$ cat config.mk
export PLATFORM = asap7
export DESIGN_NAME = border_phase_ctrl
export DESIGN_NICKNAME = d
export VERILOG_FILES = /design/src/rtl/border_phase_ctrl.sv
export SDC_FILE = /design/constraint.sdc
export NUM_CORES = 1
export LEC_CHECK = 0
export ABC_AREA = 1
export BUFFER_PORTS_ARGS = -buffer_cell BUFx2_ASAP7_75t_R
export CAP_MARGIN = 20
export CORE_UTILIZATION = 40
export CORNER = BC
export DETAILED_ROUTE_END_ITERATION = 10
export PLACE_DENSITY = 0.61
export SLEW_MARGIN = 15
export SYNTH_ARGS = -nofsm -noshare
export SYNTH_HDL_FRONTEND = slang
export SYNTH_SLANG_ARGS = --single-unit
$ cat constraint.sdc
# times in ps, capacitances in fF
create_clock -name clk -period 300 [get_ports clk]
set_input_delay 60 -clock clk [delete_from_list [all_inputs] [get_ports clk]]
set_output_delay 60 -clock clk [all_outputs]
set_load 5 [all_outputs]
$ cat src/rtl/border_phase_ctrl.sv
`default_nettype none
// ============================================================================
//  Module      : border_phase_ctrl
//  Description : Game-phase sequencer. It produces the init/dead qualifiers and
//                the border colour used by the draw layers. It also produces a
//                one-clock frame tick derived from the raster counters.
//                Phases: attract -> serve -> play -> death blink -> over/win.
//  Ports       : clk, rst_n (sync, active low)
//                vcounter[10:0], hcounter[11:0]  raster position
//                start_btn (level), ball_lost (pulse), bricks_clear (level)
//                init, dead, border_color[3:0], lives[2:0], phase[2:0],
//                frame_tick
//  Revision    : 1.0  initial release
// ============================================================================
module border_phase_ctrl #(
    parameter int LIVES        = 3,
    parameter int SERVE_FRAMES = 60,
    parameter int DEAD_FRAMES  = 120,
    parameter int BLINK_FRAMES = 8
) (
    input  logic        clk,
    input  logic        rst_n,
    input  logic [10:0] vcounter,
    input  logic [11:0] hcounter,
    input  logic        start_btn,
    input  logic        ball_lost,
    input  logic        bricks_clear,
    output logic        init,
    output logic        dead,
    output logic [3:0]  border_color,
    output logic [2:0]  lives,
    output logic [2:0]  phase,
    output logic        frame_tick
);

    localparam logic [2:0] S_IDLE  = 3'd0;
    localparam logic [2:0] S_SERVE = 3'd1;
    localparam logic [2:0] S_PLAY  = 3'd2;
    localparam logic [2:0] S_DEAD  = 3'd3;
    localparam logic [2:0] S_OVER  = 3'd4;
    localparam logic [2:0] S_WIN   = 3'd5;

    localparam logic [2:0] c_lives = 3'(LIVES);
    localparam logic [7:0] c_serve = 8'(SERVE_FRAMES);
    localparam logic [7:0] c_dead  = 8'(DEAD_FRAMES);
    localparam logic [7:0] c_blink = 8'(BLINK_FRAMES);

    logic [2:0] r_state;
    logic [2:0] r_lives;
    logic [7:0] r_cnt;
    logic [7:0] r_blink_cnt;
    logic       r_blink;
    logic       r_top_q;
    logic       r_start_q;
    logic       r_frame_tick;
    logic       r_init;
    logic       r_dead;
    logic [3:0] r_border;

    logic       w_top;
    logic       w_start_pulse;
    logic [7:0] w_cnt_inc;
    logic [7:0] w_blink_inc;
    logic [2:0] w_nxt_state;
    logic [2:0] w_nxt_lives;
    logic [7:0] w_nxt_cnt;
    logic [7:0] w_nxt_blink_cnt;
    logic       w_nxt_blink;
    logic       w_nxt_init;
    logic       w_nxt_dead;
    logic [3:0] w_nxt_border;

    assign w_top         = (vcounter == 11'd0) && (hcounter == 12'd0);
    assign w_start_pulse = start_btn & ~r_start_q;
    // Frame counter saturates so a very long dwell can never wrap it.
    assign w_cnt_inc     = (r_cnt == 8'hFF) ? r_cnt : r_cnt + 8'd1;
    assign w_blink_inc   = r_blink_cnt + 8'd1;

    always_comb begin
        w_nxt_state     = r_state;
        w_nxt_lives     = r_lives;
        w_nxt_blink     = r_blink;
        w_nxt_blink_cnt = r_blink_cnt;
        case (r_state)
            S_IDLE: begin
                if (w_start_pulse) begin
                    w_nxt_state = S_SERVE;
                    w_nxt_lives = c_lives;
                end
            end
            S_SERVE: begin
                if (r_frame_tick && (w_cnt_inc == c_serve)) w_nxt_state = S_PLAY;
            end
            S_PLAY: begin
                if (bricks_clear) begin
                    w_nxt_state = S_WIN;
                end else if (ball_lost) begin
                    w_nxt_state     = S_DEAD;
                    w_nxt_blink     = 1'b0;
                    w_nxt_blink_cnt = 8'd0;
                end
            end
            S_DEAD: begin
                if (r_frame_tick) begin
                    if (w_blink_inc == c_blink) begin
                        w_nxt_blink     = ~r_blink;
                        w_nxt_blink_cnt = 8'd0;
                    end else begin
                        w_nxt_blink_cnt = w_blink_inc;
                    end
                    if (w_cnt_inc == c_dead) begin
                        // Guarded so lives can never wrap below zero.
                        if (r_lives <= 3'd1) begin
                            w_nxt_state = S_OVER;
                            w_nxt_lives = 3'd0;
                        end else begin
                            w_nxt_state = S_SERVE;
                            w_nxt_lives = r_lives - 3'd1;
                        end
                    end
                end
            end
            S_OVER: begin
                w_nxt_lives = 3'd0;
                if (w_start_pulse) w_nxt_state = S_IDLE;
            end
            S_WIN: begin
                if (w_start_pulse) w_nxt_state = S_SERVE;
            end
            default: w_nxt_state = S_IDLE;
        endcase

        w_nxt_cnt = (w_nxt_state != r_state) ? 8'd0
                  : (r_frame_tick ? w_cnt_inc : r_cnt);

        // Outputs are decoded from the next state so they register together
        // with the phase change.
        w_nxt_init   = 1'b0;
        w_nxt_dead   = 1'b0;
        w_nxt_border = 4'b1111;
        case (w_nxt_state)
            S_IDLE, S_SERVE: w_nxt_init = 1'b1;
            S_DEAD: begin
                w_nxt_dead   = 1'b1;
                w_nxt_border = w_nxt_blink ? 4'b1111 : 4'b0000;
            end
            S_OVER: begin
                w_nxt_dead   = 1'b1;
                w_nxt_border = 4'b0000;
            end
            S_WIN: begin
                w_nxt_init   = 1'b1;
                w_nxt_border = 4'b1010;
            end
            default: w_nxt_init = 1'b0;
        endcase
    end

    always_ff @(posedge clk) begin
        if (!rst_n) begin
            r_state      <= S_IDLE;
            r_lives      <= c_lives;
            r_cnt        <= 8'd0;
            r_blink_cnt  <= 8'd0;
            r_blink      <= 1'b0;
            r_top_q      <= 1'b0;
            r_start_q    <= 1'b0;
            r_frame_tick <= 1'b0;
            r_init       <= 1'b1;
            r_dead       <= 1'b0;
            r_border     <= 4'b1111;
        end else begin
            r_state      <= w_nxt_state;
            r_lives      <= w_nxt_lives;
            r_cnt        <= w_nxt_cnt;
            r_blink_cnt  <= w_nxt_blink_cnt;
            r_blink      <= w_nxt_blink;
            r_top_q      <= w_top;
            r_start_q    <= start_btn;
            // Edge of the 0/0 position: one pulse even if the raster dwells.
            r_frame_tick <= w_top & ~r_top_q;
            r_init       <= w_nxt_init;
            r_dead       <= w_nxt_dead;
            r_border     <= w_nxt_border;
        end
    end

    assign init         = r_init;
    assign dead         = r_dead;
    assign border_color = r_border;
    assign lives        = r_lives;
    assign phase        = r_state;
    assign frame_tick   = r_frame_tick;

endmodule
`default_nettype wire

Word level (Yosys, flattened, before mapping)
Cells that the tools add are included.
Word-level totals
  register bits: 32
  input port bits: 28
  output and inout bits: 13
Cells by class
  reductions and logical operators: 14
  magnitude comparators: 1
  mux-type cells: 29
  bitwise gates (word level): 6
  equality and inequality tests: 19
  add/sub/neg operators: 3
Operators by type and width (count)
  8-bit 2-to-1 mux: 5
  3-bit 2-to-1 mux: 12
  8-bit by 1-bit adder with 8-bit output (second input constant): 2
  8-bit case mux with 2 select lines: 1
  3-bit case mux with 5 select lines: 1
  3-bit == test (second input constant): 4
  12-bit logical NOT: 1
  4-bit case mux with 3 select lines: 1
  11-bit logical NOT: 1
  2-bit != test (second input constant): 5
  3-bit by 2-bit == test with 1-bit output (second input constant): 3
  3-bit case mux with 3 select lines: 1
  8-bit by 4-bit == test with 1-bit output (second input constant): 1
  8-bit by 6-bit == test with 1-bit output (second input constant): 1
  8-bit by 7-bit == test with 1-bit output (second input constant): 1
  8-bit == test (second input constant): 1
  4-bit AND reduction: 2
  3-bit by 1-bit == test with 1-bit output (second input constant): 2
  3-bit logical NOT: 2
  1-bit 2-to-1 mux: 6
  2-bit OR reduction: 3
  4-bit 2-to-1 mux: 1
  1-bit inverter: 4
  3-bit by 1-bit <= comparator with 1-bit output (second input constant): 1
  8 further kinds: 10

Longest topological paths before layout
Gate-level depths: netlist of run 1.
  depth in word-level cells: 9
  depth in mapped cells: 12
  gate-level depth less buffers: 12

Worst setup path before layout of run 1
OpenSTA, ideal clock, no wires.
  kind: register -> register
  start: register r_cnt[0]
  end: register r_cnt[0]
  data arrival time: 240.9 ps
  cell stages (with the launch flop): 11
  slack: 47.1 ps
  data required time: 288.0 ps
  cell sequence: DFFHQNx1 > NOR2x2 > NAND2x2 > NOR2x1 > AOI21x1 > AND3x1 > NAND2x1 > OAI21x1 > NOR2x2 > XOR2x2 > NOR3x1
Between the ends
  word-level cells in the longest chain between the ends: 8
  elaborated cells on any way between the ends: 12
Ends and longest elaborated chain
  start, declared: RTL line 50  | logic [7:0] r_cnt;
  start signal, assigned: RTL line 175  | r_cnt <= w_nxt_cnt;
  8-bit by 1-bit adder with 8-bit output / 8-bit == test (equally long branches): RTL line 76  | assign w_cnt_inc = (r_cnt == 8'hFF) ? r_cnt : r_cnt + 8'd1;
  8-bit 2-to-1 mux (*): RTL line 76
  8-bit by 7-bit == test with 1-bit output / 8-bit by 6-bit == test with 1-bit output (equally long branches): RTL line 111, 92
  3-bit 2-to-1 mux / 1-bit logical AND (equally long branches): RTL line 111, 92
  3-bit 2-to-1 mux (on tied branches): RTL line 104, 92
  3-bit case mux with 5 select lines: RTL line 84  | case (r_state)
  3-bit != test: RTL line 133  | w_nxt_cnt = (w_nxt_state != r_state) ? 8'd0
  2-bit OR reduction (no line)
Mark *: on every way between the ends. The rest lies on a longest branch, timed or not.
A chain may end at the register's enable or synchronous reset.

Final worst setup path of run 1
  start: register r_cnt[0]
  end: register r_cnt[3]
Same word-level chain as after synthesis.

==> results of run 1 <==
==> through the flow <==
step / power [mW] / utilization [%] / area [sq um] / hold slack [ps]
after floorplan: 0.190 / - / 29.4 / 34.3
after global placement: 0.201 / 47.3 / 33.8 / 34.9
after detailed placement: 0.201 / 47.3 / 33.8 / 35.0
after CTS: 0.283 / 48.1 / 34.4 / 35.5
after global routing: 0.289 / 48.1 / 34.4 / 34.1
final: 0.280 / 48.1 / 34.4 / 35.2
==> cells by family (layout without fill, tap and decap cells) <==
group / count (synthesis) / count (layout) / share of synthesized area, %
simple gates: 99 / 99 / 35.5
buf+inv: 47 / 90 / 8.09
compound gates: 67 / 67 / 24.5
flops: 30 / 30 / 29.8
xor+xnor: 4 / 4 / 2.18
==> state kept, by name (all words and copies together), names as in the netlist <==
| register | count |
|---|---|
| border_color | 2 |
| lives | 3 |
| r_top_q | 1 |
| r_blink_cnt | 8 |
| init | 1 |
| r_blink | 1 |
| dead | 1 |
| frame_tick | 1 |
| phase | 3 |
| r_start_q | 1 |
| r_cnt | 8 |
==> cell usage in the layout (no fill, tap or decap), drive strengths merged <==
master	Yosys	layout
BUF	7	49
INV	40	41
DFFHQN	30	30
NAND2	27	27
AO21	25	25
NOR2	21	21
OAI21	17	17
AND3	12	12
AOI21	12	12
AND2	12	12
NOR3	9	9
OR4	8	8
OA21	7	7
NAND3	5	5
XOR2	4	4
AND4	3	3
AOI211	3	3
OR5	2	2
AO32	1	1
OA22	1	1
OA211	1	1
==> critical path, delay by kind of cell (launching register included) <==
kind,cells,cell delay [ps]
and+or+nand+nor,8,138
AOI/OAI and AO/OA,3,49
DFF,1,55
buffers and inverters,1,7
==> cell type report <==
class                      count  share of cell area (%)
sequential                    30                    25.5
clock inverter                 1                   0.212
clock buffer                   7                    1.49
multi-input combinational    170                    53.1
tap                           62                    5.26
timing repair buffer          42                    9.00
inverter                      40                    5.43
==> metal layers <==
layer / wire, um / GRT usage (%) / share of wire [%]
M2: 226 / 14.2 / 43
M3: 224 / 10.6 / 43
M4: 62 / 3.61 / 12
M5: 12 / 2.01 / 2.3
M6: 0 / 0 / 0
M7: 0 / 0 / 0
==> where the power goes <==
group / switching (mW) / internal, mW / total, mW / leakage [nW]
Combinational: 0.0230 / 0.0169 / 0.0399 / 16.1
Clock: 0.0527 / 0.0326 / 0.0853 / 0.353
Sequential: 0.00313 / 0.152 / 0.155 / 4.75
==> worst paths after layout <==
kind | depth (start not counted) | to
setup / recovery | 12 | r_cnt[3]
hold / removal | 1 | frame_tick
setup reg to reg | 12 | r_cnt[3]
hold reg to reg | 1 | frame_tick
==> metrics.cfg, run 1 <==
[status]
status=finished, final reports clean

[synth]
ys_top_cells_by_count=INVx1 (34), DFFHQNx1 (30), AO21x1 (25), NAND2x1 (24), OAI21x1 (17)
synthArstFlopShare_pct=0
synthTopCellsByArea=DFFHQNx1 (30%), AO21x1 (7.4%), NAND2x1 (7.1%), OAI21x1 (6.7%), INVx1 (5.1%)
dominantRegCellSynth=DFFHQNx1
synth_area_leader_cell=DFFHQNx1
netlist-cell-type-count=26
yosysTopAreaCellShare_pct=29.8
postSynthAreaPerCell_sq_um=0.119
synth_cells=247
ys_ff_latch=30
synth_warnings=1
ys_seq_area_share_pct=29.8
syn_area_sq_um=29.4
yosysMostFrequentCell=INVx1
synth_nets=275

[sta]
setup_viol=0
fin_crit_sh_pct=89.1
fin_crit_ps=267
final_max_slew_viol_count=0
fin_tns_setup_ps=0
hold_viol=0
tightest_slew_ps=66.1
rsz0062_at_grt=false
setup_ws_ps=32.8
slew_headroom_pct=79.3
max_freq_mhz=3740
fin_skew_ps=3.42

[final_layout]
diodes=0
layout-drive-gt1-share_pct=30.7
fin_cells=352
ff_latch_area_sq_um=8.75
syn2layout_area_growth_pct=16.9
fillCellCount=399
multi_input_area_sq_um=18.3
final_nets=317

[worst_setup_path]
critical_path.most_common_cell=AOI21x1
path_cells=NOR2x2 > NAND2x2 > INVx2 > AOI21x1 > NOR2x2 > NAND2x1 > NOR2x1 > AOI21x1 > NOR2x1 > AOI21x1 > NAND2x2 > NOR3x1
cp_slowest_cell=DFFHQNx1
cp_slowest_stage_delay_ps=55
cp-end-kind=flop
cp-startpoint=r_cnt[0]
critPathRequiredTime_ps=325
cp.arrival_ps=292
critical_path_class=flop to flop
cp_max_fo=8
r2r_setup_slack_ps=33
reg2reg_from=r_cnt[0]
startpoint_type=flop

[placed_design]
place_ws_ps=32.5
hpwl_um=426
io_buffer_count=40
place.gp.congestion=0.556
dp.cells=344

[routing]
drcViolationCount=0
drtIter0Drc=16
drt_first_pass_iters=3
wl_per_cell_um=1.49
wirelength_um=526
num_vias=2150
ant_nets=0
vias_per_cell=6.11

[grt]
grt_pass1_wl_um=888
grtUsageTotal_pct=6.19
grt-ovfl-total=0
grt_pass1_vias=2062
grt_start_max_net_pins=15

[worst_hold_path]
hp-class=flop to flop
hold_start=r_top_q

[floorplan]
die_h_um=10.6
core_sq_um=71.4
rows=31
die-area_sq_um=112
start_util_pct=41.1
pin_count=41
chipWidth_um=10.6

[clock_network]
cts_tree=done
clk_pin_slew_worst_paths_ps=20
cts_root_buf=BUFx2
h-tree-depth=2
cts.path.max_buffers=2
hold_buffers=0
post_cts_resized=0
cts.sinks=30
postCtsSetupBuffers=0
cts_buffers=5
clk_latency_ps=37

[pwr]
powerDensity_nw_per_um2=8160
peakVddDrop_v=0.00222
p_leak_nw=21.2

[job]
max-cap-violations=0

Power figures use the tool's default switching activity.
==> inputs of run 2 (changes only) <==
Settings changed: PLACE_DENSITY 0.61 to 0.69.
Clock period 300 ps to 260 ps, I/O delays scaled along.
==> metrics.cfg, run 2 (synthesized netlist as in run 1, its figures left out) <==
[routing]
drcViolationCount=0  ; unchanged
vias_per_cell=5.97  ; -2.3%
num_vias=2215  ; +3.0%
drtIter0Drc=10  ; -6
drt_first_pass_iters=2  ; -1
wirelength_um=560  ; +6.5%
wl_per_cell_um=1.51  ; +1.0%
ant_nets=0  ; unchanged

[sta]
rsz0062_at_grt=false
fin_skew_ps=3.81  ; +0.381 ps
setup_viol=0  ; unchanged
fin_crit_ps=250  ; -16.7 ps
fin_tns_setup_ps=0  ; unchanged
tightest_slew_ps=65.4  ; -0.752 ps
timing.hold.ws_ps=28.8  ; -6.35 ps
slew_headroom_pct=79.6  ; +0.24 points
fin_crit_sh_pct=96.3  ; +7.3 points
max_freq_mhz=3990  ; +6.7%
final_max_slew_viol_count=0  ; unchanged
hold_viol=0  ; unchanged

[pwr]
peakVddDrop_v=0.00267  ; +20%
pwr-share-comb_pct=15.4  ; +1.2 points
pwr-share-seq_pct=54.7  ; -0.6 points
switching_power_mw=0.0908  ; +15%
powerDensity_nw_per_um2=8990  ; +10%
p_leak_nw=24.0  ; +13%
swShare_pct=27.9  ; -0.20 points
p_int_mw=0.234  ; +16%
clockPowerShare_pct=29.9  ; -0.5 points

[clock_network]
clk_pin_slew_worst_paths_ps=22  ; +2 ps
cts_root_buf=BUFx2
cts_tree=done
cts.sinks=30  ; unchanged
cts.path.max_buffers=2  ; unchanged
clk_latency_ps=37  ; about the same
hold_buffers=0  ; unchanged
cts_buffers=5  ; unchanged
h-tree-depth=2  ; unchanged

[worst_hold_path]
min_to=r_start_q
hp-class=primary input to flop
hold_start=start_btn
hold_depth=2  ; +1

[final_layout]
layout-drive-gt1-share_pct=35.6  ; +4.9 points
diodes=0  ; unchanged
layout_common_cells=BUFx2 (45), INVx1 (34), DFFHQNx1 (28)
syn2layout_area_growth_pct=23.1
biggestRegsByFlops=r_blink_cnt x8, r_cnt x8
design_area_sq_um=36.2  ; +5.3%
final_nets=337  ; +6.3%
final_common_cell=BUFx2

[worst_setup_path]
cp-startpoint=r_cnt[1]
r2r_setup_slack_ps=10  ; -23 ps
cp_max_fo=8  ; unchanged
cp.arrival_ps=283  ; -10 ps
reg2reg_depth=12  ; unchanged
reg2reg_from=r_cnt[1]
cp-end-kind=flop
startpoint_type=flop
critical_path_class=flop to flop
critPathRequiredTime_ps=292  ; -33 ps
regToRegEndpoint=r_cnt[6]

[placed_design]
dpl_cell_area_sq_um=35.0  ; +3.6%
io_buffer_count=40  ; unchanged
place.gp.congestion=0.580  ; +4.3%
hpwl_um=452  ; +6.3%

[floorplan]
rows=31  ; unchanged
chipWidth_um=10.6  ; unchanged
pin_count=41  ; unchanged
die-area_sq_um=112  ; unchanged
start_util_pct=41.1  ; unchanged
die_h_um=10.6  ; unchanged
core_sq_um=71.4  ; unchanged

[grt]
grt_start_max_net_pins=14  ; -1
grt_pass1_vias=2120  ; +2.8%
grtUsageTotal_pct=6.30  ; +0.12 points
grt_pass1_wl_um=909  ; +2.4%
grt-ovfl-total=0  ; unchanged

[status]
status=finished, final reports clean

[job]
max-cap-violations=0  ; unchanged

[run 2: critical path, stage by stage (launching register included)]
cell and delay, ps:
DFFHQNx1 47, NOR2x2 19, NAND2x2 19, BUFx3 17
NOR3x1 14, NOR2x2 14, NAND2x1 9, NOR2x1 11
AOI21x1 17, NOR2x1 15, AOI21x1 12, NAND2x2 26
NOR3x1 19
[run 2: power groups by stage]
stage                     combinational [mW]  clock, mW  sequential (mW)
after floorplan                       0.0348          0            0.184
after global placement                0.0486          0            0.185
after detailed placement              0.0487          0            0.185
after CTS                             0.0489      0.100            0.178
after global routing                  0.0521      0.105            0.178
final                                 0.0500     0.0973            0.178
[run 2: repair_timing]
action | 4_1_cts | 5_1_grt
endpoints found under the setup margin | 0 | 8
resized for setup | 0 | 2
setup buffers | 0 | 7
[run 2: metrics by stage]
stage | std cells | setup slack [ps] | total power, mW | utilization, %
final | 371 | 9.51 | 0.325 | 50.6
after global routing | 371 | 0.278 | 0.335 | 50.6
after CTS | 365 | 3.02 | 0.327 | 49.8
after detailed placement | 358 | 7.01 | 0.234 | 49.0
after global placement | 358 | 9.52 | 0.233 | 49.0
after floorplan | 247 | 7.12 | 0.219 | -
[run 2: worst max path at each step]
| stage | endpoint |
|---|---|
| after floorplan | r_cnt[0] |
| after global placement | r_cnt[0] |
| after detailed placement | r_cnt[4] |
| after CTS | r_cnt[6] |
| after global routing | r_cnt[6] |
| final | r_cnt[6] |
[run 2: per-layer routing]
metal	GRT usage, %	vias to the layer above	part of all wire [%]	routed length (um)
M1	-	944	-	-
M2	13.7	1166	41	228
M3	12.1	94	46	255
M4	3.14	11	11	63
M5	1.90	0	2.1	12
M6	0	0	0	0
M7	0	-	0	0
[run 2: area by class of cell]
type                       count  area, sq um
fill                         379         35.3
clock buffer                   6        0.481
tap                           62         1.81
sequential                    30         8.78
multi-input combinational    170         18.3
clock inverter                 1       0.0729
timing repair buffer          62         4.90
inverter                      40         1.87
